[src/rtl/bus_master_if_pkg.sv]
// Shared definitions for the bus master interface unit.
//   WORD_DATA / BUS_SLAVE_ADDR : default data / word-address widths
//   READ / WRITE               : encodings of the rw signals
//   state_e                    : master FSM state encoding
//   wd_width()                 : watchdog counter width for a given TIMEOUT
package bus_master_if_pkg;

  localparam int WORD_DATA      = 32;
  localparam int BUS_SLAVE_ADDR = 30;

  localparam logic READ  = 1'b1;
  localparam logic WRITE = 1'b0;

  typedef enum logic [1:0] {
    IDLE   = 2'd0,
    REQ    = 2'd1,
    ACCESS = 2'd2,
    WAIT   = 2'd3
  } state_e;

  // One extra bit over clog2 so the count can reach TIMEOUT-1 and saturate
  // above it without wrapping; TIMEOUT=0 still yields a legal 1-bit counter.
  function automatic int wd_width(input int unsigned timeout);
    return $clog2(timeout) + 1;
  endfunction

endpackage

[src/rtl/bus_master_if_if.sv]
// Core-side and bus-side signal bundle of one bus master.
//   master : view of the bus_master_if unit (drives cpu_busy/done/err/rd_data
//            and bus_req/addr/as/rw/wr_data)
//   slave  : view of the environment (core + bus arbiter/slave)
interface bus_master_if_if
  import bus_master_if_pkg::*;
#(
  parameter int ADDR_W = BUS_SLAVE_ADDR,
  parameter int DATA_W = WORD_DATA
) ();

  logic              cpu_req;
  logic [ADDR_W-1:0] cpu_addr;
  logic              cpu_rw;
  logic [DATA_W-1:0] cpu_wr_data;
  logic              cpu_busy;
  logic              cpu_done;
  logic              cpu_err;
  logic [DATA_W-1:0] cpu_rd_data;

  logic              bus_req;
  logic              bus_grnt;
  logic [ADDR_W-1:0] bus_addr;
  logic              bus_as;
  logic              bus_rw;
  logic [DATA_W-1:0] bus_wr_data;
  logic              bus_rdy;
  logic [DATA_W-1:0] bus_rd_data;

  modport master (
    input  cpu_req, cpu_addr, cpu_rw, cpu_wr_data,
    output cpu_busy, cpu_done, cpu_err, cpu_rd_data,
    output bus_req, bus_addr, bus_as, bus_rw, bus_wr_data,
    input  bus_grnt, bus_rdy, bus_rd_data
  );

  modport slave (
    output cpu_req, cpu_addr, cpu_rw, cpu_wr_data,
    input  cpu_busy, cpu_done, cpu_err, cpu_rd_data,
    input  bus_req, bus_addr, bus_as, bus_rw, bus_wr_data,
    output bus_grnt, bus_rdy, bus_rd_data
  );

endinterface

[src/rtl/bus_master_if_watchdog_cnt.sv]
// bus_watchdog_cnt: saturating cycle counter that flags an access timeout.
//   clk, rst : clock, synchronous active-high reset
//   clear    : force count to 0 (priority over enable)
//   enable   : count this cycle
//   expire   : count has reached TIMEOUT-1 (never asserted when TIMEOUT=0)
module bus_watchdog_cnt
  import bus_master_if_pkg::*;
#(
  parameter int unsigned TIMEOUT = 256
) (
  input  logic clk,
  input  logic rst,
  input  logic clear,
  input  logic enable,
  output logic expire
);

  localparam int          W      = wd_width(TIMEOUT);
  localparam int unsigned LAST_I = (TIMEOUT > 0) ? TIMEOUT - 1 : 0;
  localparam logic [W-1:0] LAST  = LAST_I[W-1:0];
  localparam logic [W-1:0] MAX   = '1;

  logic [W-1:0] cnt_q, cnt_d;

  always_comb begin
    cnt_d = cnt_q;
    if (clear)                        cnt_d = '0;
    else if (enable && cnt_q != MAX)  cnt_d = cnt_q + 1'b1;
  end

  always_ff @(posedge clk) begin
    if (rst) cnt_q <= '0;
    else     cnt_q <= cnt_d;
  end

  assign expire = (TIMEOUT != 0) && (cnt_q == LAST);

endmodule

[src/rtl/bus_master_if.sv]
// bus_master_if: turns a single-beat core load/store into a bus access
// (req/grnt arbitration, one-cycle address strobe, wait for slave ready),
// with a watchdog that aborts accesses whose slave never answers.
//   clk  : clock
//   rest : synchronous active-high reset
//   bif  : master modport carrying cpu_* (core side) and bus_* (bus side)
// Every output is a flop; next values are computed in one always_comb.
module bus_master_if
  import bus_master_if_pkg::*;
#(
  parameter int ADDR_W  = BUS_SLAVE_ADDR,
  parameter int DATA_W  = WORD_DATA,
  parameter int TIMEOUT = 256
) (
  input  logic            clk,
  input  logic            rest,
  bus_master_if_if.master bif
);

  state_e            state_q, state_d;
  logic              bus_req_q, bus_req_d;
  logic              bus_as_q, bus_as_d;
  logic [ADDR_W-1:0] bus_addr_q, bus_addr_d;
  logic              bus_rw_q, bus_rw_d;
  logic [DATA_W-1:0] bus_wr_data_q, bus_wr_data_d;
  logic              cpu_busy_q, cpu_busy_d;
  logic              cpu_done_q, cpu_done_d;
  logic              cpu_err_q, cpu_err_d;
  logic [DATA_W-1:0] cpu_rd_data_q, cpu_rd_data_d;

  logic wd_clr, wd_en, wd_expire;

  bus_watchdog_cnt #(.TIMEOUT(TIMEOUT)) u_wd (
    .clk    (clk),
    .rst    (rest),
    .clear  (wd_clr),
    .enable (wd_en),
    .expire (wd_expire)
  );

  always_comb begin
    state_d       = state_q;
    bus_req_d     = bus_req_q;
    bus_as_d      = 1'b0;
    bus_addr_d    = bus_addr_q;
    bus_rw_d      = bus_rw_q;
    bus_wr_data_d = bus_wr_data_q;
    cpu_busy_d    = cpu_busy_q;
    cpu_done_d    = 1'b0;
    cpu_err_d     = 1'b0;
    cpu_rd_data_d = cpu_rd_data_q;
    wd_clr        = 1'b0;
    wd_en         = 1'b0;

    unique case (state_q)
      IDLE: begin
        if (bif.cpu_req) begin
          bus_addr_d    = bif.cpu_addr;
          bus_rw_d      = bif.cpu_rw;
          bus_wr_data_d = bif.cpu_wr_data;
          bus_req_d     = 1'b1;
          cpu_busy_d    = 1'b1;
          state_d       = REQ;
        end
      end
      REQ: begin
        // Arbitration wait is unbounded; the watchdog starts at the strobe.
        if (bif.bus_grnt) begin
          bus_as_d = 1'b1;
          wd_clr   = 1'b1;
          state_d  = ACCESS;
        end
      end
      ACCESS, WAIT: begin
        wd_en = 1'b1;
        // Ready wins over a coincident watchdog expiry.
        if (bif.bus_rdy) begin
          bus_req_d  = 1'b0;
          cpu_busy_d = 1'b0;
          cpu_done_d = 1'b1;
          if (bus_rw_q != WRITE) cpu_rd_data_d = bif.bus_rd_data;
          state_d    = IDLE;
        end else if (wd_expire) begin
          bus_req_d  = 1'b0;
          cpu_busy_d = 1'b0;
          cpu_err_d  = 1'b1;
          state_d    = IDLE;
        end else begin
          state_d = WAIT;
        end
      end
      default: state_d = IDLE;
    endcase
  end

  always_ff @(posedge clk) begin
    if (rest) begin
      state_q       <= IDLE;
      bus_req_q     <= 1'b0;
      bus_as_q      <= 1'b0;
      bus_addr_q    <= '0;
      bus_rw_q      <= READ;
      bus_wr_data_q <= '0;
      cpu_busy_q    <= 1'b0;
      cpu_done_q    <= 1'b0;
      cpu_err_q     <= 1'b0;
      cpu_rd_data_q <= '0;
    end else begin
      state_q       <= state_d;
      bus_req_q     <= bus_req_d;
      bus_as_q      <= bus_as_d;
      bus_addr_q    <= bus_addr_d;
      bus_rw_q      <= bus_rw_d;
      bus_wr_data_q <= bus_wr_data_d;
      cpu_busy_q    <= cpu_busy_d;
      cpu_done_q    <= cpu_done_d;
      cpu_err_q     <= cpu_err_d;
      cpu_rd_data_q <= cpu_rd_data_d;
    end
  end

  assign bif.bus_req     = bus_req_q;
  assign bif.bus_as      = bus_as_q;
  assign bif.bus_addr    = bus_addr_q;
  assign bif.bus_rw      = bus_rw_q;
  assign bif.bus_wr_data = bus_wr_data_q;
  assign bif.cpu_busy    = cpu_busy_q;
  assign bif.cpu_done    = cpu_done_q;
  assign bif.cpu_err     = cpu_err_q;
  assign bif.cpu_rd_data = cpu_rd_data_q;

endmodule

[src/flat_wrapper.sv]
// flat-port wrapper written by rule: the top's interface ports become plain ports
module bus_master_if_flat import bus_master_if_pkg::*;
#(
  parameter int ADDR_W  = BUS_SLAVE_ADDR,
  parameter int DATA_W  = WORD_DATA,
  parameter int TIMEOUT = 256
)
  (clk, rest, bif_cpu_req, bif_cpu_addr, bif_cpu_rw, bif_cpu_wr_data, bif_cpu_busy, bif_cpu_done, bif_cpu_err, bif_cpu_rd_data, bif_bus_req, bif_bus_addr, bif_bus_as, bif_bus_rw, bif_bus_wr_data, bif_bus_grnt, bif_bus_rdy, bif_bus_rd_data);
  bus_master_if_if #(.ADDR_W(ADDR_W), .DATA_W(DATA_W)) bif_i ();
  input  logic clk;
  input  logic rest;
  input wire logic [$bits(bif_i.cpu_req)-1:0] bif_cpu_req;
  input wire logic [$bits(bif_i.cpu_addr)-1:0] bif_cpu_addr;
  input wire logic [$bits(bif_i.cpu_rw)-1:0] bif_cpu_rw;
  input wire logic [$bits(bif_i.cpu_wr_data)-1:0] bif_cpu_wr_data;
  output wire logic [$bits(bif_i.cpu_busy)-1:0] bif_cpu_busy;
  output wire logic [$bits(bif_i.cpu_done)-1:0] bif_cpu_done;
  output wire logic [$bits(bif_i.cpu_err)-1:0] bif_cpu_err;
  output wire logic [$bits(bif_i.cpu_rd_data)-1:0] bif_cpu_rd_data;
  output wire logic [$bits(bif_i.bus_req)-1:0] bif_bus_req;
  output wire logic [$bits(bif_i.bus_addr)-1:0] bif_bus_addr;
  output wire logic [$bits(bif_i.bus_as)-1:0] bif_bus_as;
  output wire logic [$bits(bif_i.bus_rw)-1:0] bif_bus_rw;
  output wire logic [$bits(bif_i.bus_wr_data)-1:0] bif_bus_wr_data;
  input wire logic [$bits(bif_i.bus_grnt)-1:0] bif_bus_grnt;
  input wire logic [$bits(bif_i.bus_rdy)-1:0] bif_bus_rdy;
  input wire logic [$bits(bif_i.bus_rd_data)-1:0] bif_bus_rd_data;
  assign bif_i.cpu_req = bif_cpu_req;
  assign bif_i.cpu_addr = bif_cpu_addr;
  assign bif_i.cpu_rw = bif_cpu_rw;
  assign bif_i.cpu_wr_data = bif_cpu_wr_data;
  assign bif_cpu_busy = bif_i.cpu_busy;
  assign bif_cpu_done = bif_i.cpu_done;
  assign bif_cpu_err = bif_i.cpu_err;
  assign bif_cpu_rd_data = bif_i.cpu_rd_data;
  assign bif_bus_req = bif_i.bus_req;
  assign bif_bus_addr = bif_i.bus_addr;
  assign bif_bus_as = bif_i.bus_as;
  assign bif_bus_rw = bif_i.bus_rw;
  assign bif_bus_wr_data = bif_i.bus_wr_data;
  assign bif_i.bus_grnt = bif_bus_grnt;
  assign bif_i.bus_rdy = bif_bus_rdy;
  assign bif_i.bus_rd_data = bif_bus_rd_data;
  bus_master_if #(.ADDR_W(ADDR_W), .DATA_W(DATA_W), .TIMEOUT(TIMEOUT)) u_core (.clk(clk), .rest(rest), .bif(bif_i));
endmodule
[config.mk]
export PLATFORM = asap7
export DESIGN_NAME = bus_master_if_flat
export DESIGN_NICKNAME = d
export VERILOG_FILES = /design/src/rtl/bus_master_if_pkg.sv /design/src/rtl/bus_master_if_if.sv /design/src/rtl/bus_master_if_watchdog_cnt.sv /design/src/rtl/bus_master_if.sv /design/src/flat_wrapper.sv
export SDC_FILE = /design/constraint.sdc
export NUM_CORES = 1
export LEC_CHECK = 0
export BUFFER_PORTS_ARGS = -buffer_cell BUFx4_ASAP7_75t_R
export CORE_UTILIZATION = 50
export CORNER = BC
export DETAILED_ROUTE_END_ITERATION = 10
export PLACE_DENSITY = 0.81
export SLEW_MARGIN = 40
export SYNTH_ARGS = -nofsm -noshare
export SYNTH_HDL_FRONTEND = slang
export SYNTH_HIERARCHICAL = 1
export SYNTH_MINIMUM_KEEP_SIZE = 0
export SYNTH_SLANG_ARGS = --single-unit
[constraint.sdc]
# times in ps, capacitances in fF
create_clock -name clk -period 270 [get_ports clk]
set_input_delay 13.5 -clock clk [delete_from_list [all_inputs] [get_ports clk]]
set_output_delay 13.5 -clock clk [all_outputs]
set_load 5 [all_outputs]
==> flow_summary.ini, run 1 <==
[outcome]
run_status = finished, final reports clean

[die]
die_w_um = 13.52
ios = 200
die_area_sq_um = 182.8
die_y_um = 13.52
core_area_sq_um = 129.8
start_util_pct = 51.11
rows = 42

[cts]
cts-resized-gates = 0
cts_tree = done
clk_pin_slew_ps = 23
clock-sinks = 110
post-cts-setup-buffers = 0
clockBufferDepth = 2
worstSkewPairLatency_ps = 51
cts_hold_buf = 132
cts_root_buffer = BUFx4
cts_buffers = 9
cts_max_level = 3

[drt]
dr.pass1.iters = 4
post-route-drc-count = 0
wire_per_inst_um = 1.907
drt-total-wl_um = 1711
num_vias = 5783
ant_nets = 0
vias_per_cell = 6.447
drtIter0Drc = 151

[critical_path]
cp_data_arrival_time_ps = 234
r2r_cells = 3
path_class = reg2reg
critPathCaptureType = flip-flop
required_ps = 311
setup.worst_path.start_class = flip-flop
cp_slowest_stage_delay_ps = 54
slowest_stage = DFFHQNx1
crit_path_cell_trace = NAND3x2, BUFx6f, OA211x2
worst-path-max-fanout = 100

[final_layout]
nNetsFinal = 909
drive_gt1_share_pct = 57.44
syn2layout_area_growth_pct = 47.04
n_fill_cell = 574
instances_no_fill = 897
antenna_cells = 0

[place]
place_ws_ps = 84.99
dp_hpwl_um = 1090
dp_cells = 750
io_buffers = 199
gp_congestion = 0.5767

[timing]
tightest_slew_ps = 168.8
fin_crit_sh_pct = 71.67
hold_violations = 0
clock_skew_ps = 4.303
fin_ws_ps = 76.49
setup_viol = 0
slew-limit-headroom_pct = 47.26
period_needed_ps = 193.5
fmax_mhz = 5168
report.final.slew_viol_count = 0
setup-tns-final_ps = 0
rsz0062_at_grt = false

[yosys]
ys_types = 27
ys_seq_area_share_pct = 48.34
synth_cells = 500
synth_nets = 600
yosysWarnings = 34
syn-cell-area_sq_um = 66.35
ys_ff_latch = 110
avgSynthCellArea_sq_um = 0.1327

[global_route]
grt_usage_pct = 11.31
grt_pass1_wl_um = 2647
grt_pass1_vias = 5656
grt_max_degree = 101
grt-ovfl-total = 0

[run]
max_cap_violations = 0

[pwr]
ir_drop_mv = 5.809
power.total_mw = 1.481
total_leakage_power_nw = 62.11
powerDensity_nw_per_um2 = 15180

[hold_path]
whs_path_depth = 4
hold_path.class = in2reg
==> state kept, by name, indices dropped and copies added (netlist names) <==
name,cells
u_core/bif.bus_rw,1
u_core/bif.cpu_rd_data,32
u_core/bif.cpu_busy,1
u_core/bif.bus_addr,30
u_core/bif.bus_wr_data,32
u_core/bif.cpu_err,1
u_core/u_wd/cnt_q,9
u_core/bif.cpu_done,1
u_core/state_q,2
u_core/bif.bus_as,1
==> path summary, 6_finish.rpt <==
kind | slack, ps | end | start
max | 76 | u_core/bif.bus_addr[16] | u_core/state_q[0]
min | 2 | u_core/bif.cpu_busy | rest
max reg2reg | 76 | u_core/bif.bus_addr[16] | u_core/state_q[0]
min reg2reg | 37 | u_core/bif.cpu_busy | u_core/bif.cpu_busy
==> critical path, delay by kind of cell (launching register included) <==
kind / cells / cell delay, ps
buffers and inverters: 1 / 35
AOI/OAI and AO/OA: 1 / 38
and+or+nand+nor: 1 / 19
DFF: 1 / 54
==> power breakdown <==
group | switching, mW | total, mW | internal, mW
Clock | 0.201 | 0.384 | 0.183
Sequential | 0.0302 | 0.698 | 0.668
Combinational | 0.187 | 0.398 | 0.212
==> synthesized netlist by cell type (all sizes together) <==
library cell / instances / area (sq um)
OR2: 8 / 0.7873
DFFHQN: 110 / 32.08
AND3: 4 / 0.3645
AND2: 1 / 0.08748
INV: 108 / 4.768
OR3: 8 / 0.7436
NAND2: 66 / 5.774
AOI21: 3 / 0.3499
OR4: 34 / 3.470
OA211: 99 / 11.55
OAI21: 6 / 0.6998
OR5: 1 / 0.1312
AOI221: 1 / 0.2041
NOR3: 2 / 0.4520
NAND3: 1 / 0.2916
BUF: 39 / 3.820
AO21: 3 / 0.2624
NOR2: 6 / 0.5249
==> area by class of cell <==
cell class	count	area (sq um)	area share (%)
multi-input cells	243	25.69	26.33
repair buffers	337	30.57	31.34
well taps	84	2.449	2.510
inverters	108	4.768	4.886
clock buffers	14	1.939	1.987
flip-flops and latches	110	32.08	32.88
clock inverters	1	0.07290	0.07472
==> metal layers <==
layer	up-vias	track usage [%]	wire, um
M1	2270	-	-
M2	2972	23.89	612
M3	443	21.64	792
M4	98	6.050	229
M5	0	4.155	76
M6	0	0	0
M7	-	0	0
==> stage by stage <==
step	hold slack (ps)	area, sq um	util, %
2_1_floorplan	16.45	66.35	-
3_3_place_gp	31.52	85.93	66.20
3_5_place_dp	31.81	85.93	66.20
4_1_cts	1.184	97.57	75.16
5_1_grt	0.5644	97.57	75.16
6_report	1.899	97.57	75.16
==> cell usage in the layout (no fill, tap or decap) <==
master and count:
OAI21x1 6, DFFHQNx1 110, NOR2x1 6, NOR3x1 1
OR3x4 1, BUFx3 4, AND2x2 1, OA211x2 99
BUFx4f 3, NOR3x2 1, BUFx4 208, OR5x2 1
INVx2 1, AOI221x1 1, AND3x2 1, BUFx24 1
BUFx6f 2, AND3x1 3, NAND2x1 66, AO21x1 3
OR4x1 34, INVx1 106, OR2x2 7, BUFx2 132
AOI21x1 3, NAND3x2 1, INVx3 2, OR3x1 7
OR2x6 1, BUFx12 1
==> logic make-up after synthesis <==
kind of cell	Yosys count	share of synthesized area, %
AND/OR/NAND/NOR	131	19.03
AO/OA/AOI/OAI	112	19.69
flip-flops	110	48.34
buffers and inverters	147	12.94
Power figures use the tool's default switching activity.
==> inputs of run 2 (changes only) <==
--- a/config.mk
+++ b/config.mk
@@ -6,10 +6,10 @@
 export NUM_CORES = 1
 export LEC_CHECK = 0
 export BUFFER_PORTS_ARGS = -buffer_cell BUFx4_ASAP7_75t_R
-export CORE_UTILIZATION = 50
+export CORE_UTILIZATION = 45
 export CORNER = BC
 export DETAILED_ROUTE_END_ITERATION = 10
-export PLACE_DENSITY = 0.81
+export PLACE_DENSITY = 0.77
 export SLEW_MARGIN = 40
 export SYNTH_ARGS = -nofsm -noshare
 export SYNTH_HDL_FRONTEND = slang
==> constraint.sdc (replaced) <==
# times in ps, capacitances in fF
create_clock -name clk -period 175 [get_ports clk]
set_input_delay 8.75 -clock clk [delete_from_list [all_inputs] [get_ports clk]]
set_output_delay 8.75 -clock clk [all_outputs]
set_load 5 [all_outputs]
==> flow_summary.ini, run 2 (synthesized netlist as in run 1, its figures left out) <==
[timing]
setup-tns-final_ps = 0
hold_violations = 0
clock_skew_ps = 3.265
fin_crit_sh_pct = 94.94
report.final.slew_viol_count = 0
slew-limit-headroom_pct = 78.83
tightest_slew_ps = 67.73
hold_ws_ps = 1.873
period_needed_ps = 166.1
fmax_mhz = 6019
rsz0062_at_grt = false
setup_viol = 0

[final_layout]
finish.utilization_pct = 70.71
design_area_sq_um = 101.6
nNetsFinal = 961
final_cell_mix = BUFx4, BUFx2, DFFHQNx1, INVx1, OA211x2
syn2layout_area_growth_pct = 53.13
mostFrequentLayoutCell = BUFx4
antenna_cells = 0
instances_no_fill = 953
drive_gt1_share_pct = 60.00

[cts]
post-cts-setup-buffers = 0
clock-sinks = 110
clockBufferDepth = 2
cts_tree = done
cts_root_buffer = BUFx4
cts-resized-gates = 0
cts_max_level = 3
worstSkewPairLatency_ps = 49
cts_buffers = 9
clk_pin_slew_ps = 23

[die]
start_util_pct = 46.18
die_w_um = 14.14
die_area_sq_um = 200.0
core_area_sq_um = 143.7
rows = 44
die_y_um = 14.14
ios = 200

[hold_path]
whs_path_depth = 3
worstHoldEndpoint = u_core/bif.cpu_rd_data[13]
min_from = bif_bus_rd_data[13]
hold_path.class = in2reg

[critical_path]
crit_path_cell_trace = INVx3, INVx1, OR4x1, OR2x2, OAI21x1
critPathCaptureType = flip-flop
r2r_cells = 5
cp_data_arrival_time_ps = 207
setup.worst_path.start_class = flip-flop
r2r-end = u_core/u_wd/cnt_q[5]
cp_slowest_stage_delay_ps = 58
cp.buffers_inverters = 2
worst-path-max-fanout = 7
rr_startpoint = u_core/state_q[1]
required_ps = 216
crit_family = flip-flops
path_class = reg2reg
slowest_stage = DFFHQNx1
r2r_setup_slack_ps = 9

[global_route]
grt_max_degree = 46
grt-ovfl-total = 0
grt_usage_pct = 10.82
grt_pass1_wl_um = 2778
grt_pass1_vias = 5878

[place]
io_buffers = 199
gp_congestion = 0.5952
dp_hpwl_um = 1169
placed_area_sq_um = 88.09
dp_cells = 774

[drt]
drtIter0Drc = 175
ant_nets = 0
dr.pass1.iters = 4
post-route-drc-count = 0
num_vias = 5982
wire_per_inst_um = 1.874
drt-total-wl_um = 1786
vias_per_cell = 6.277

[pwr]
ir_drop_mv = 6.212
powerDensity_nw_per_um2 = 21820
total_leakage_power_nw = 65.67

[run]
max_cap_violations = 0

[outcome]
run_status = finished, final reports clean
-- run 2: cell count changes in the layout (fill, tap and decap cells not counted), sizes merged --
cell | before | now
INV | 109 | 111
BUF | 351 | 401
-- run 2: how the worst max path moves through the flow --
stage                                 endpoint            startpoint  slack [ps]  cells after the start
final                     u_core/u_wd/cnt_q[5]     u_core/state_q[1]           9                      5
after global routing      u_core/u_wd/cnt_q[5]     u_core/state_q[1]           4                      5
after CTS                 u_core/u_wd/cnt_q[5]     u_core/state_q[1]          10                      5
after detailed placement   u_core/bif.cpu_busy  u_core/u_wd/cnt_q[6]           6                      6
after global placement     u_core/bif.cpu_busy  u_core/u_wd/cnt_q[6]           8                      6
after floorplan            u_core/bif.cpu_busy  u_core/u_wd/cnt_q[4]        -0.4                      6
-- run 2: timing repair --
item                                   CTS  global route
hold buffers                           159             5
endpoints found under the hold margin  101             5
setup endpoints to repair                0             0
-- run 2: worst min-delay path, delay by kind of cell --
family | cells | cell delay [ps]
buf+inv | 1 | 15
compound gates | 1 | 16
simple gates | 1 | 11
-- run 2: layout make-up --
class / count / area (sq um)
clock buffer: 12 / 1.341
multi-input combinational: 243 / 25.69
timing repair buffer: 389 / 34.95
tap: 88 / 2.566
fill: 648 / 42.09
clock inverter: 3 / 0.2187
inverter: 108 / 4.768
sequential: 110 / 32.08
-- run 2: power breakdown --
part           switching (mW)  total (mW)  internal [mW]
combinational           0.294       0.638          0.344
clock                   0.310       0.503          0.193
sequential             0.0459        1.08           1.03
total                   0.650        2.22           1.57
-- run 2: through the flow --
| stage | worst slack [ps] | power [mW] |
|---|---|---|
| finish | 8.851 | 2.217 |
| global route | 3.710 | 2.270 |
| CTS | 10.22 | 2.217 |
| detailed placement | 5.836 | 1.665 |
| global placement | 7.703 | 1.659 |
| floorplan | -0.3821 | 1.460 |
-- run 2: per-layer routing --
layer,GRT usage [%],vias to the layer above,routed length [um]
M5,4.729,0,102
M3,21.94,432,871
M7,0,-,0
M6,0,0,0
M1,-,2374,-
M2,21.77,3058,599
M4,4.532,118,212
==> inputs of run 3 (changes only) <==
--- a/config.mk
+++ b/config.mk
@@ -10,6 +10,7 @@
 export CORNER = BC
 export DETAILED_ROUTE_END_ITERATION = 10
 export PLACE_DENSITY = 0.77
+export RECOVER_POWER = 50
 export SLEW_MARGIN = 40
 export SYNTH_ARGS = -nofsm -noshare
 export SYNTH_HDL_FRONTEND = slang
==> flow_summary.ini, run 3 (synthesized netlist as in run 1, its figures left out) <==
[critical_path]
cp_data_arrival_time_ps = 207
worst-path-max-fanout = 7
critPathCaptureType = flip-flop
setup.worst_path.start_class = flip-flop
required_ps = 216
path_class = reg2reg

[drt]
wl_m2_um = 598
dr.pass1.iters = 4
drt-total-wl_um = 1786
ant_nets = 0
highest_layer = M5
num_vias = 5981
drtIter0Drc = 175
vias_per_cell = 6.276
dr_wl_m4_um = 212
wire_per_inst_um = 1.874
post-route-drc-count = 0
wl_m3_um = 871

[run]
max_cap_violations = 0

[die]
die_y_um = 14.14
core_area_sq_um = 143.7
die_w_um = 14.14
start_util_pct = 46.18
rows = 44
ios = 200
die_area_sq_um = 200.0

[final_layout]
syn2layout_area_growth_pct = 53.09
n_fill_cell = 647
drive_gt1_share_pct = 60.00
final_cell_mix = BUFx4, BUFx2, DFFHQNx1, INVx1, OA211x2
nNetsFinal = 961
antenna_cells = 0
instances_no_fill = 953
mostFrequentLayoutCell = BUFx4

[cts]
clock-sinks = 110
cts_buffers = 9
cts_root_buffer = BUFx4
clk_pin_slew_ps = 23
worstSkewPairLatency_ps = 49
cts_tree = done
post-cts-setup-buffers = 0
clockBufferDepth = 2
cts_max_level = 3

[timing]
fmax_mhz = 6035
setup_viol = 0
period_needed_ps = 165.7
fin_crit_sh_pct = 94.68
slew-limit-headroom_pct = 78.83
setup-tns-final_ps = 0
rsz0062_at_grt = false
report.final.slew_viol_count = 0
clock_skew_ps = 3.265
hold_violations = 0
hold_ws_ps = 1.873
tightest_slew_ps = 67.73

[outcome]
run_status = finished, final reports clean

[place]
io_buffers = 199
dp_cells = 774
dp_hpwl_um = 1169
gp_congestion = 0.5952

[global_route]
grt_pass1_vias = 5878
grt_pass1_wl_um = 2778
grt-ovfl-total = 0
grt_usage_pct = 10.82
grt_max_degree = 46

[pwr]
power.total_mw = 2.217
powerDensity_nw_per_um2 = 21820
total_leakage_power_nw = 65.58
ir_drop_mv = 6.212

[hold_path]
hold_path.class = in2reg
[run 3: cell count changes in the layout (fill, tap and decap cells not counted)]
cell | previous run | this run
BUFx2 | 165 | 167
BUFx3 | 19 | 17
[run 3: where the power goes]
part	switching, mW	internal (mW)
clock network	0.310	0.193
logic	0.294	0.343
registers	0.0459	1.03
[run 3: layout make-up]
| class | count | area, sq um | share of cell area, % |
|---|---|---|---|
| repair buffers | 389 | 34.92 | 34.38 |
| flip-flops and latches | 110 | 32.08 | 31.58 |
| well taps | 88 | 2.566 | 2.526 |
| clock buffers | 12 | 1.341 | 1.321 |
| inverters | 108 | 4.768 | 4.694 |
| multi-input cells | 243 | 25.69 | 25.29 |
| clock inverters | 3 | 0.2187 | 0.2153 |
[run 3: worst max-delay path, stage by stage, from the launching register on]
cell	delay [ps]
DFFHQNx1	58
INVx3	13
INVx1	20
OR4x1	34
OR2x2	21
OAI21x1	9
[run 3: path summary, 6_finish.rpt]
path         cells past startpoint                         end  slack [ps]                 from
max                              5        u_core/u_wd/cnt_q[5]           9    u_core/state_q[1]
min                              3  u_core/bif.cpu_rd_data[13]           2  bif_bus_rd_data[13]
max reg2reg                      5        u_core/u_wd/cnt_q[5]           9    u_core/state_q[1]
min reg2reg                      1         u_core/bif.cpu_busy          37  u_core/bif.cpu_busy
[run 3: metrics by stage]
| step | util [%] | instance area (sq um) | worst slack, ps |
|---|---|---|---|
| after floorplan | - | 66.35 | -0.3821 |
| after global placement | 61.30 | 88.09 | 7.703 |
| after CTS | 70.45 | 101.2 | 10.22 |
| after detailed placement | 61.30 | 88.09 | 5.836 |
| final | 70.69 | 101.6 | 9.305 |
| after global routing | 70.69 | 101.6 | 4.119 |
[run 3: metal layers]
layer / up-vias / track usage [%]
M1: 2374 / -
M2: 3057 / 21.77
M3: 432 / 21.94
M4: 118 / 4.532
M5: 0 / 4.729
M6: 0 / 0
M7: - / 0
[run 3: repair_timing]
action,in CTS,in global routing
endpoints found under the hold margin,101,5
hold buffers,159,5
resized for setup,0,0
